## src/rtl/qarma_pkg.sv

```systemverilog
// Shared constants, register map and sequencer states for the QARMA-64 Wishbone register bank.
package qarma_pkg;

    localparam int DATA_W = 64;
    localparam int KEY_W  = 128;

    localparam logic [3:0] OFF_CTRL    = 4'd0;
    localparam logic [3:0] OFF_DIN_LO  = 4'd2;
    localparam logic [3:0] OFF_DIN_HI  = 4'd3;
    localparam logic [3:0] OFF_TWK_LO  = 4'd4;
    localparam logic [3:0] OFF_TWK_HI  = 4'd5;
    localparam logic [3:0] OFF_KEY0    = 4'd6;
    localparam logic [3:0] OFF_KEY1    = 4'd7;
    localparam logic [3:0] OFF_KEY2    = 4'd8;
    localparam logic [3:0] OFF_KEY3    = 4'd9;
    localparam logic [3:0] OFF_DOUT_LO = 4'd10;
    localparam logic [3:0] OFF_DOUT_HI = 4'd11;

    localparam int CTRL_START   = 0;
    localparam int CTRL_DECRYPT = 1;
    localparam int CTRL_IRQ_EN  = 2;
    localparam int CTRL_DONE    = 3;

    typedef enum logic [1:0] {
        IDLE = 2'd0,
        REQ  = 2'd1,
        WAIT = 2'd2
    } seq_state_e;

    function automatic logic [31:0] apply_wmask(input logic [31:0] old_val,
                                                input logic [31:0] wdata,
                                                input logic [31:0] wmask);
        return (old_val & ~wmask) | (wdata & wmask);
    endfunction

endpackage

```

## src/rtl/qarma_wb_regs_wb_slave_if.sv

```systemverilog
// Wishbone classic slave front end: address decode, one-cycle ack with a forced gap,
// and per-byte write mask generation.
module wb_slave_if
    import qarma_pkg::*;
#(
    parameter logic [31:0] BASE_ADDR = 32'h3000_0000
) (
    input  logic        i_clk,
    input  logic        i_rst,
    input  logic        i_stb,
    input  logic        i_cyc,
    input  logic        i_we,
    input  logic [3:0]  i_sel,
    input  logic [31:0] i_adr,
    output logic        o_ack,
    output logic        o_reg_wr,
    output logic        o_reg_rd,
    output logic [3:0]  o_reg_idx,
    output logic [31:0] o_wmask
);

    logic       w_hit;
    logic       w_req;
    logic [1:0] w_unused_adr;
    logic       r_ack;

    assign w_hit        = (i_adr[31:6] == BASE_ADDR[31:6]);
    // A request is only taken while ack is low, which gives the mandatory idle cycle.
    assign w_req        = w_hit & i_stb & i_cyc & ~r_ack;
    assign w_unused_adr = i_adr[1:0];

    assign o_reg_wr  = w_req & i_we;
    assign o_reg_rd  = w_req & ~i_we;
    assign o_reg_idx = i_adr[5:2];
    assign o_wmask   = {{8{i_sel[3]}}, {8{i_sel[2]}}, {8{i_sel[1]}}, {8{i_sel[0]}}};
    assign o_ack     = r_ack;

    // Ack register: high for exactly the cycle after an accepted request.
    always_ff @(posedge i_clk or posedge i_rst) begin
        if (i_rst) begin
            r_ack <= 1'b0;
        end else begin
            r_ack <= w_req;
        end
    end

endmodule

```

## src/rtl/qarma_wb_regs.sv

```systemverilog
// Register bank and request/result sequencer between the Wishbone bus and the
// iterative QARMA-64 core.
module qarma_wb_regs
    import qarma_pkg::*;
#(
    parameter logic [31:0] BASE_ADDR = 32'h3000_0000
) (
    input  logic                wb_clk_i,
    input  logic                wb_rst_i,
    input  logic                wbs_stb_i,
    input  logic                wbs_cyc_i,
    input  logic                wbs_we_i,
    input  logic [3:0]          wbs_sel_i,
    input  logic [31:0]         wbs_adr_i,
    input  logic [31:0]         wbs_dat_i,
    output logic                wbs_ack_o,
    output logic [31:0]         wbs_dat_o,
    output logic                core_valid_o,
    input  logic                core_ready_i,
    output logic                core_decrypt_o,
    output logic [DATA_W-1:0]   core_data_o,
    output logic [DATA_W-1:0]   core_tweak_o,
    output logic [KEY_W-1:0]    core_key_o,
    input  logic                core_res_valid_i,
    input  logic [DATA_W-1:0]   core_res_i,
    output logic                irq_o
);

    logic              w_reg_wr;
    logic              w_reg_rd;
    logic [3:0]        w_reg_idx;
    logic [31:0]       w_wmask;
    logic [31:0]       w_rd_data;
    logic              w_busy;
    logic              w_ctrl_wr;
    logic              w_start;
    logic              w_done_clr;
    logic              w_res_cap;
    seq_state_e        w_state_nxt;

    seq_state_e        r_state;
    logic              r_valid;
    logic              r_decrypt;
    logic              r_irq_en;
    logic              r_done;
    logic [DATA_W-1:0] r_din;
    logic [DATA_W-1:0] r_twk;
    logic [KEY_W-1:0]  r_key;
    logic [DATA_W-1:0] r_dout;
    logic [31:0]       r_dat_o;

    wb_slave_if #(.BASE_ADDR(BASE_ADDR)) u_wb_slave_if (
        .i_clk     (wb_clk_i),
        .i_rst     (wb_rst_i),
        .i_stb     (wbs_stb_i),
        .i_cyc     (wbs_cyc_i),
        .i_we      (wbs_we_i),
        .i_sel     (wbs_sel_i),
        .i_adr     (wbs_adr_i),
        .o_ack     (wbs_ack_o),
        .o_reg_wr  (w_reg_wr),
        .o_reg_rd  (w_reg_rd),
        .o_reg_idx (w_reg_idx),
        .o_wmask   (w_wmask)
    );

    assign w_busy     = (r_state != IDLE);
    assign w_ctrl_wr  = w_reg_wr & (w_reg_idx == OFF_CTRL);
    assign w_start    = w_ctrl_wr & w_wmask[CTRL_START] & wbs_dat_i[CTRL_START] & ~w_busy;
    assign w_done_clr = w_start | (w_ctrl_wr & w_wmask[CTRL_DONE] & wbs_dat_i[CTRL_DONE]);
    assign w_res_cap  = (r_state == WAIT) & core_res_valid_i;

    // Sequencer next-state logic.
    always_comb begin
        w_state_nxt = r_state;
        case (r_state)
            IDLE:    if (w_start) w_state_nxt = REQ; else w_state_nxt = IDLE;
            REQ:     if (core_ready_i) w_state_nxt = WAIT; else w_state_nxt = REQ;
            WAIT:    if (core_res_valid_i) w_state_nxt = IDLE; else w_state_nxt = WAIT;
            default: w_state_nxt = IDLE;
        endcase
    end

    // Sequencer state and registered request strobe.
    always_ff @(posedge wb_clk_i or posedge wb_rst_i) begin
        if (wb_rst_i) begin
            r_state <= IDLE;
            r_valid <= 1'b0;
        end else begin
            r_state <= w_state_nxt;
            r_valid <= (w_state_nxt == REQ);
        end
    end

    // Operand registers; frozen while an operation is in flight.
    always_ff @(posedge wb_clk_i or posedge wb_rst_i) begin
        if (wb_rst_i) begin
            r_din     <= {DATA_W{1'b0}};
            r_twk     <= {DATA_W{1'b0}};
            r_key     <= {KEY_W{1'b0}};
            r_decrypt <= 1'b0;
        end else if (w_reg_wr && !w_busy) begin
            case (w_reg_idx)
                OFF_CTRL:   if (w_wmask[CTRL_DECRYPT]) r_decrypt <= wbs_dat_i[CTRL_DECRYPT];
                OFF_DIN_LO: r_din[31:0]    <= apply_wmask(r_din[31:0],    wbs_dat_i, w_wmask);
                OFF_DIN_HI: r_din[63:32]   <= apply_wmask(r_din[63:32],   wbs_dat_i, w_wmask);
                OFF_TWK_LO: r_twk[31:0]    <= apply_wmask(r_twk[31:0],    wbs_dat_i, w_wmask);
                OFF_TWK_HI: r_twk[63:32]   <= apply_wmask(r_twk[63:32],   wbs_dat_i, w_wmask);
                OFF_KEY0:   r_key[31:0]    <= apply_wmask(r_key[31:0],    wbs_dat_i, w_wmask);
                OFF_KEY1:   r_key[63:32]   <= apply_wmask(r_key[63:32],   wbs_dat_i, w_wmask);
                OFF_KEY2:   r_key[95:64]   <= apply_wmask(r_key[95:64],   wbs_dat_i, w_wmask);
                OFF_KEY3:   r_key[127:96]  <= apply_wmask(r_key[127:96],  wbs_dat_i, w_wmask);
                default:    ;
            endcase
        end
    end

    // IRQ enable, DONE flag and result capture; a result beats a same-cycle DONE clear.
    always_ff @(posedge wb_clk_i or posedge wb_rst_i) begin
        if (wb_rst_i) begin
            r_irq_en <= 1'b0;
            r_done   <= 1'b0;
            r_dout   <= {DATA_W{1'b0}};
        end else begin
            if (w_ctrl_wr && w_wmask[CTRL_IRQ_EN]) r_irq_en <= wbs_dat_i[CTRL_IRQ_EN];
            if (w_res_cap) begin
                r_done <= 1'b1;
                r_dout <= core_res_i;
            end else if (w_done_clr) begin
                r_done <= 1'b0;
            end
        end
    end

    // Read multiplexer.
    always_comb begin
        w_rd_data = 32'h0;
        case (w_reg_idx)
            OFF_CTRL:    w_rd_data = {28'h0, r_done, r_irq_en, r_decrypt, w_busy};
            OFF_DIN_LO:  w_rd_data = r_din[31:0];
            OFF_DIN_HI:  w_rd_data = r_din[63:32];
            OFF_TWK_LO:  w_rd_data = r_twk[31:0];
            OFF_TWK_HI:  w_rd_data = r_twk[63:32];
            OFF_KEY0:    w_rd_data = r_key[31:0];
            OFF_KEY1:    w_rd_data = r_key[63:32];
            OFF_KEY2:    w_rd_data = r_key[95:64];
            OFF_KEY3:    w_rd_data = r_key[127:96];
            OFF_DOUT_LO: w_rd_data = r_dout[31:0];
            OFF_DOUT_HI: w_rd_data = r_dout[63:32];
            default:     w_rd_data = 32'h0;
        endcase
    end

    // Read data is registered alongside ack and returns to zero otherwise.
    always_ff @(posedge wb_clk_i or posedge wb_rst_i) begin
        if (wb_rst_i) begin
            r_dat_o <= 32'h0;
        end else if (w_reg_rd) begin
            r_dat_o <= w_rd_data;
        end else begin
            r_dat_o <= 32'h0;
        end
    end

    assign wbs_dat_o      = r_dat_o;
    assign core_valid_o   = r_valid;
    assign core_decrypt_o = r_decrypt;
    assign core_data_o    = r_din;
    assign core_tweak_o   = r_twk;
    assign core_key_o     = r_key;
    assign irq_o          = r_done & r_irq_en;

endmodule

```

## config.mk

```make
export PLATFORM = asap7
export DESIGN_NAME = qarma_wb_regs
export DESIGN_NICKNAME = d
export VERILOG_FILES = /design/src/rtl/qarma_pkg.sv /design/src/rtl/qarma_wb_regs_wb_slave_if.sv /design/src/rtl/qarma_wb_regs.sv
export SDC_FILE = /design/constraint.sdc
export NUM_CORES = 1
export LEC_CHECK = 0
export ABC_AREA = 1
export BUFFER_PORTS_ARGS = -buffer_cell BUFx3_ASAP7_75t_R
export CORE_MARGIN = 2
export CORE_UTILIZATION = 30
export CORNER = BC
export DETAILED_ROUTE_END_ITERATION = 12
export PLACE_DENSITY = 0.53
export SETUP_SLACK_MARGIN = 15.0
export SKIP_CTS_REPAIR_TIMING = 1
export SLEW_MARGIN = 20
export SYNTH_ARGS = -nofsm -noshare
export SYNTH_HDL_FRONTEND = slang
export SYNTH_SLANG_ARGS = --single-unit
```

## constraint.sdc

```tcl
# times in ps, capacitances in fF
create_clock -name wb_clk_i -period 2030 [get_ports wb_clk_i]
set_input_delay 203 -clock wb_clk_i [delete_from_list [all_inputs] [get_ports wb_clk_i]]
set_output_delay 203 -clock wb_clk_i [all_outputs]
set_load 2 [all_outputs]
```

==> results of run 1 <==
[registers in the layout (all words and copies together) (netlist names), 2 cells and up]
name          cells
wbs_dat_o        32
core_tweak_o     64
r_state           2
core_data_o      64
r_dout           64
core_key_o      128
[cells in the mapped netlist, types with 5 or more instances]
cell type    number  area, um2
NOR3x2           10      2.916
NOR2x2          156      22.74
BUFx4             5     0.5103
AND3x1           21      1.837
BUFx5             6     0.6998
NAND3x2           9      2.624
DFFASRHQNx1     358      135.7
BUFx3            51      4.461
NOR3x1          287      46.03
OA211x2          29      3.383
AO21x1           17      1.487
NAND2x1         112      9.798
AO32x1           88      10.26
BUFx6f           13      1.895
NAND2x2           6     0.8748
OA21x2           49      5.001
BUFx12f          24      6.299
AOI21x1         289      33.71
NOR2x1          165      14.43
INVx2             7     0.4082
INVx1           333      14.57
BUFx2            90      6.561
AOI22x1          15      2.187
AND2x2            7     0.6124
OA22x2           14      2.041
OR4x1             5     0.5103
[cell usage in the layout, fill, tap and decap left out, types with 8 or more instances in the layout]
cell type,netlist,final
NAND2x1,112,111
NOR3x1,287,283
BUFx16f,0,22
INVx1,333,332
NOR2x2,156,157
AOI22x1,15,15
AOI21x1,289,289
AO32x1,88,88
BUFx3,51,464
TIEHIx1,1,358
OA21x2,49,49
INVx3,3,9
NOR2x1,165,164
OA22x2,14,14
NAND3x2,9,9
DFFASRHQNx1,358,358
NOR3x2,10,14
BUFx8,0,8
AO21x1,17,17
AND3x1,21,21
OA211x2,29,29
[worst paths after layout]
path	end	slack (ps)	cells after the start	start
setup / recovery	core_tweak_o[9]	1431	10	wbs_adr_i[4]
hold / removal	r_dout[18]	48	2	r_dout[18]
setup reg to reg	core_tweak_o[48]	1633	6	r_state[1]
hold reg to reg	r_dout[18]	48	2	r_dout[18]
max in group asynchronous	core_data_o[27]	1570	5	wb_rst_i
min in group asynchronous	wbs_dat_o[13]	136	2	wb_rst_i
[power breakdown]
group	internal (mW)	switching, mW	total (mW)
Clock	0.118	0.107	0.225
Sequential	0.154	0.000000000604	0.154
Combinational	0.0108	0.0419	0.0529
Total	0.283	0.148	0.432
[cells by family after synthesis]
group / Yosys count / share of synthesized area
and+or+nand+nor: 782 / 0.3083
other: 1 / 0.0001311
AOI/OAI and AO/OA: 510 / 0.1782
buffers and inverters: 532 / 0.1067
DFF: 358 / 0.4067
[layout make-up]
class,instances,area [um2],area share
multi-input combinational,1292,163.0,0.4189
sequential,358,135.7,0.3487
timing repair buffer,468,41.52,0.1067
tie,358,15.66,0.04024
inverter,343,15.22,0.03911
tap,306,8.923,0.02293
clock buffer,31,8.354,0.02147
clock inverter,9,0.7582,0.001948
[per-layer routing]
metal  share of wire  GRT usage  vias to the layer above
M3              0.48     0.2039                     1458
M4             0.097    0.03620                      304
M5             0.033    0.01886                        2
M6                 0          0                        2
M2              0.39     0.2304                    14302
M7                 0          0                        -
M1                 -          -                     8070
[critical path, delay by kind of cell]
family	cells	cell delay (ps)
buffers and inverters	5	207
AND/OR/NAND/NOR	5	209
==> results.py, run 1 <==
metrics = {
    "cells_and_area": {
        "fillCellCount": 5332,
        "final_util": 0.3552,
        "final_cells": 3165,
        "final_area_um2": 389.2,
        "areaGrowthSynthToFinish_pct": 16.61,
        "final_nets": 2983,
        "drive_gt1_frac": 0.2819,
        "antenna_cells": 0,
    },
    "routing": {
        "drc": 0,
        "firstDrtPassIters": 6,
        "wl_m2_mm": 4.700,
        "drtIter0Drc": 547,
        "m4_length_mm": 1.171,
        "routed-wl-m3_mm": 5.820,
        "wl_per_cell_um": 3.819,
        "wirelength_mm": 12.09,
        "num_vias": 24138,
        "viasPerCell": 7.627,
        "drtAntennaViolNets": 0,
    },
    "synth": {
        "synth-main-ff-cell": "DFFASRHQNx1",
        "synth.distinct_cells": 35,
        "avgSynthCellArea_um2": 0.1529,
        "ys_ff_latch": 358,
        "ys_seq_area_frac": 0.4067,
        "ys.warnings.count": 1,
        "synthesis.area_um2": 333.7,
        "synthCells": 2183,
        "async_flop_share": 1.000,
    },
    "cts": {
        "clk_path_buf_depth": 3,
        "clkTransAtPathRegs_ps": 16,
        "htree_levels": 1,
        "cts_sinks": 358,
        "cts_buffers": 23,
        "cts_tree": "built",
        "insertion_delay_ps": 75,
        "cts_root_buf": "BUFx8",
    },
    "setup_path": {
        "crit_arrival_ps": 649,
        "cp_slowest_cell": "NAND3x2",
        "critPathMaxFanout": 34,
        "crit_chain": "BUFx3 -> INVx1 -> NOR2x2 -> BUFx3 -> NAND2x1 -> INVx1 -> NAND3x2 -> BUFx3 -> NOR3x1 -> NOR2x2",
        "slowest_delay_ps": 99,
        "worstSetupPathType": "primary input to flop",
        "worstSetupStartpointType": "primary input",
        "worstSetupEndpointType": "flop",
        "cpMostUsedCell": "BUFx3",
        "worstPathRequired_ps": 2081,
    },
    "timing": {
        "finalMaxSlewViolations": 0,
        "maxSlewHeadroom": 0.2998,
        "fin_crit_ps": 598.5,
        "whs_ps": 47.73,
        "worst_pin_slew_ps": 224.1,
        "fin_crit_sh": 0.2949,
        "fmax_mhz": 1671,
        "hold_violations": 0,
        "tns_ps": 0,
        "fin_worst_skew_ps": 11.32,
        "layout_setup_ws_ps": 1431,
        "rsz0062_at_grt": "false",
        "setup_viol": 0,
    },
    "placed_design": {
        "port_buffers": 428,
        "post-place-cells": 3123,
        "dpl_cell_area_um2": 379.4,
        "place_ws_ps": 1363,
        "post-dp-hpwl_mm": 8.197,
        "place_congestion": 0.5614,
    },
    "power_and_ir_drop": {
        "power_density_mw_per_mm2": 1109,
        "vdd_drop_max_v": 0.0005428,
        "power_uw": 431.7,
        "cellLeakagePower_nw": 199.6,
    },
    "flow_run": {
        "drv_cap": 0,
    },
    "die": {
        "die_x_um": 37.35,
        "core_mm2": 0.001096,
        "initial_core_util": 0.3046,
        "io_pins": 431,
        "dieArea_mm2": 0.001395,
        "rows": 122,
        "die_h_um": 37.35,
    },
    "status": {
        "status": "completed",
    },
    "grt": {
        "gr-total-overflow": 0,
        "grt_pass1_vias": 20612,
        "grt_max_degree": 115,
        "grt_first_pass_wirelength_mm": 16.32,
        "grt_usage": 0.1005,
    },
    "worst_hold_path": {
        "hold_class": "flop to flop",
    },
}
Power figures use the tool's default switching activity.
==> run 2, diff against run 1 <==
==> constraint.sdc (replaced) <==
# times in ps, capacitances in fF
create_clock -name wb_clk_i -period 575 [get_ports wb_clk_i]
set_input_delay 57.5 -clock wb_clk_i [delete_from_list [all_inputs] [get_ports wb_clk_i]]
set_output_delay 57.5 -clock wb_clk_i [all_outputs]
set_load 2 [all_outputs]
==> run 2 against run 1 <==
Net effect:
- register-to-register slack lost 1500 ps
- combinational power increased to 3.7 times the previous value
- utilization rose by 0.55 points
- critical path type is now flop to flop
- largest cell class unchanged
- largest power group unchanged
==> results.py, run 2 (synthesis results as in run 1) <==
metrics = {
    "status": {
        "status": "completed",
    },
    "power_and_ir_drop": {
        "cellLeakagePower_nw": 204.2,
        "vdd_drop_max_v": 0.002401,
        "comb_power_share": 0.129,
        "internal_power_mw": 1.010,
        "power_density_mw_per_mm2": 3904,
        "power_frac_seq": 0.353,
        "clockPowerShare": 0.519,
        "power.switching_uw": 532.2,
        "p_sw_frac": 0.3450,
    },
    "routing": {
        "drtIter0Drc": 482,
        "firstDrtPassIters": 4,
        "drtAntennaViolNets": 0,
        "wl_per_cell_um": 3.704,
        "wirelength_mm": 11.96,
        "viasPerCell": 7.585,
        "drc": 0,
        "num_vias": 24491,
    },
    "timing": {
        "hold_violations": 0,
        "fin_crit_ps": 400.6,
        "setup_viol": 0,
        "fmax_mhz": 2496,
        "worst_pin_slew_ps": 250.0,
        "whs_ps": 5.025,
        "finalMaxSlewViolations": 0,
        "rsz0062_at_grt": "false",
        "tns_ps": 0,
        "maxSlewHeadroom": 0.2188,
        "fin_worst_skew_ps": 7.429,
        "fin_crit_sh": 0.6967,
    },
    "worst_hold_path": {
        "hold_class": "primary input to flop",
        "hold_end": "r_dout[18]",
        "hp-start": "core_res_i[18]",
        "hold_path_depth": 3,
    },
    "die": {
        "rows": 122,
        "dieArea_mm2": 0.001395,
        "io_pins": 431,
        "core_mm2": 0.001096,
        "initial_core_util": 0.3046,
        "die_x_um": 37.35,
        "die_h_um": 37.35,
    },
    "setup_path": {
        "reg2reg_depth": 6,
        "worstPathRequired_ps": 633,
        "rr_endpoint": "core_data_o[19]",
        "worstSetupEndpointType": "flop",
        "worstSetupPathType": "flop to flop",
        "reg2reg_from": "r_state[1]",
        "critPathMaxFanout": 21,
        "crit_arrival_ps": 458,
        "r2r_slack_ps": 174,
        "worstSetupStartpointType": "flop",
    },
    "grt": {
        "grt_first_pass_wirelength_mm": 16.29,
        "grt_max_degree": 107,
        "grt_usage": 0.09974,
        "gr-total-overflow": 0,
        "grt_pass1_vias": 20937,
    },
    "cells_and_area": {
        "drive_gt1_frac": 0.2976,
        "final_nets": 3046,
        "final_common_cell": "BUFx3",
        "largest_reg_flops": 128,
        "antenna_cells": 0,
        "mostFrequentLayoutCells": "BUFx3, DFFASRHQNx1, TIEHIx1",
        "multi_input_area_um2": 163.1,
        "final_area_um2": 395.2,
        "final_cells": 3229,
        "areaGrowthSynthToFinish_pct": 18.43,
        "register_area_um2": 135.7,
        "fillCellCount": 5337,
    },
    "placed_design": {
        "dpl_cell_area_um2": 381.1,
        "port_buffers": 428,
        "place_congestion": 0.5716,
        "post-place-cells": 3130,
        "post-dp-hpwl_mm": 8.246,
    },
    "cts": {
        "clk_path_buf_depth": 3,
        "htree_levels": 1,
        "cts_buffers": 23,
        "cts_tree": "built",
        "cts_root_buf": "BUFx8",
        "cts_sinks": 358,
        "clkTransAtPathRegs_ps": 20,
        "insertion_delay_ps": 74,
    },
    "flow_run": {
        "drv_cap": 0,
    },
}
run 2: cell types whose count changed in the layout (fill, tap and decap cells not counted), sizes merged:
cell	previous run	this run
CKINVDC	0	1
BUF	499	562
run 2: worst max-delay path by stage:
stage                            start  depth (start not counted)         endpoint  slack, ps
after floorplan               wb_rst_i                          1   core_data_o[0]        178
after global placement    wbs_adr_i[4]                          9   core_key_o[54]        128
after detailed placement  wbs_adr_i[4]                          9   core_key_o[42]        126
after CTS                   r_state[1]                          6  core_key_o[107]        179
after global routing        r_state[1]                          6  core_data_o[19]        162
final                       r_state[1]                          6  core_data_o[19]        174
run 2: critical path, cell delays in order (launching register included):
cell	delay, ps
DFFASRHQNx1	50
NAND2x1	80
INVx3	57
NAND3x2	69
BUFx3	52
NOR3x1	30
NOR2x2	10
run 2: area by class of cell:
| class | instances | area share |
|---|---|---|
| clock buffers | 31 | 0.02106 |
| clock inverters | 10 | 0.002840 |
| inverters | 343 | 0.03862 |
| multi-input cells | 1292 | 0.4126 |
| flip-flops and latches | 358 | 0.3434 |
| well taps | 306 | 0.02258 |
| tie cells | 358 | 0.03962 |
| repair buffers | 531 | 0.1193 |
run 2: metrics by stage:
step / power (mW) / utilization / setup WS, ps
final: 1.543 / 0.3607 / 174.4
after global routing: 1.585 / 0.3607 / 161.6
after CTS: 1.544 / 0.3565 / 178.9
after detailed placement: 0.7479 / 0.3478 / 125.7
after global placement: 0.7457 / 0.3472 / 128.3
after floorplan: 0.7033 / - / 178.0
run 2: power by group through the flow:
stage          clock [mW]  combinational (mW)  sequential, mW
6_report            0.801               0.198           0.544
5_1_grt             0.835               0.207           0.543
4_1_cts             0.810               0.189           0.545
3_5_place_dp            0               0.189           0.559
3_3_place_gp            0               0.187           0.559
2_1_floorplan           0               0.142           0.561
run 2: metal layers:
| layer | wire, um | vias to the layer above | GRT usage |
|---|---|---|---|
| M7 | 0 | - | 0 |
| M6 | 0 | 0 | 0 |
| M5 | 407 | 0 | 0.02056 |
| M4 | 1162 | 312 | 0.03642 |
| M3 | 5771 | 1585 | 0.2007 |
| M2 | 4618 | 14399 | 0.2285 |
| M1 | - | 8195 | - |
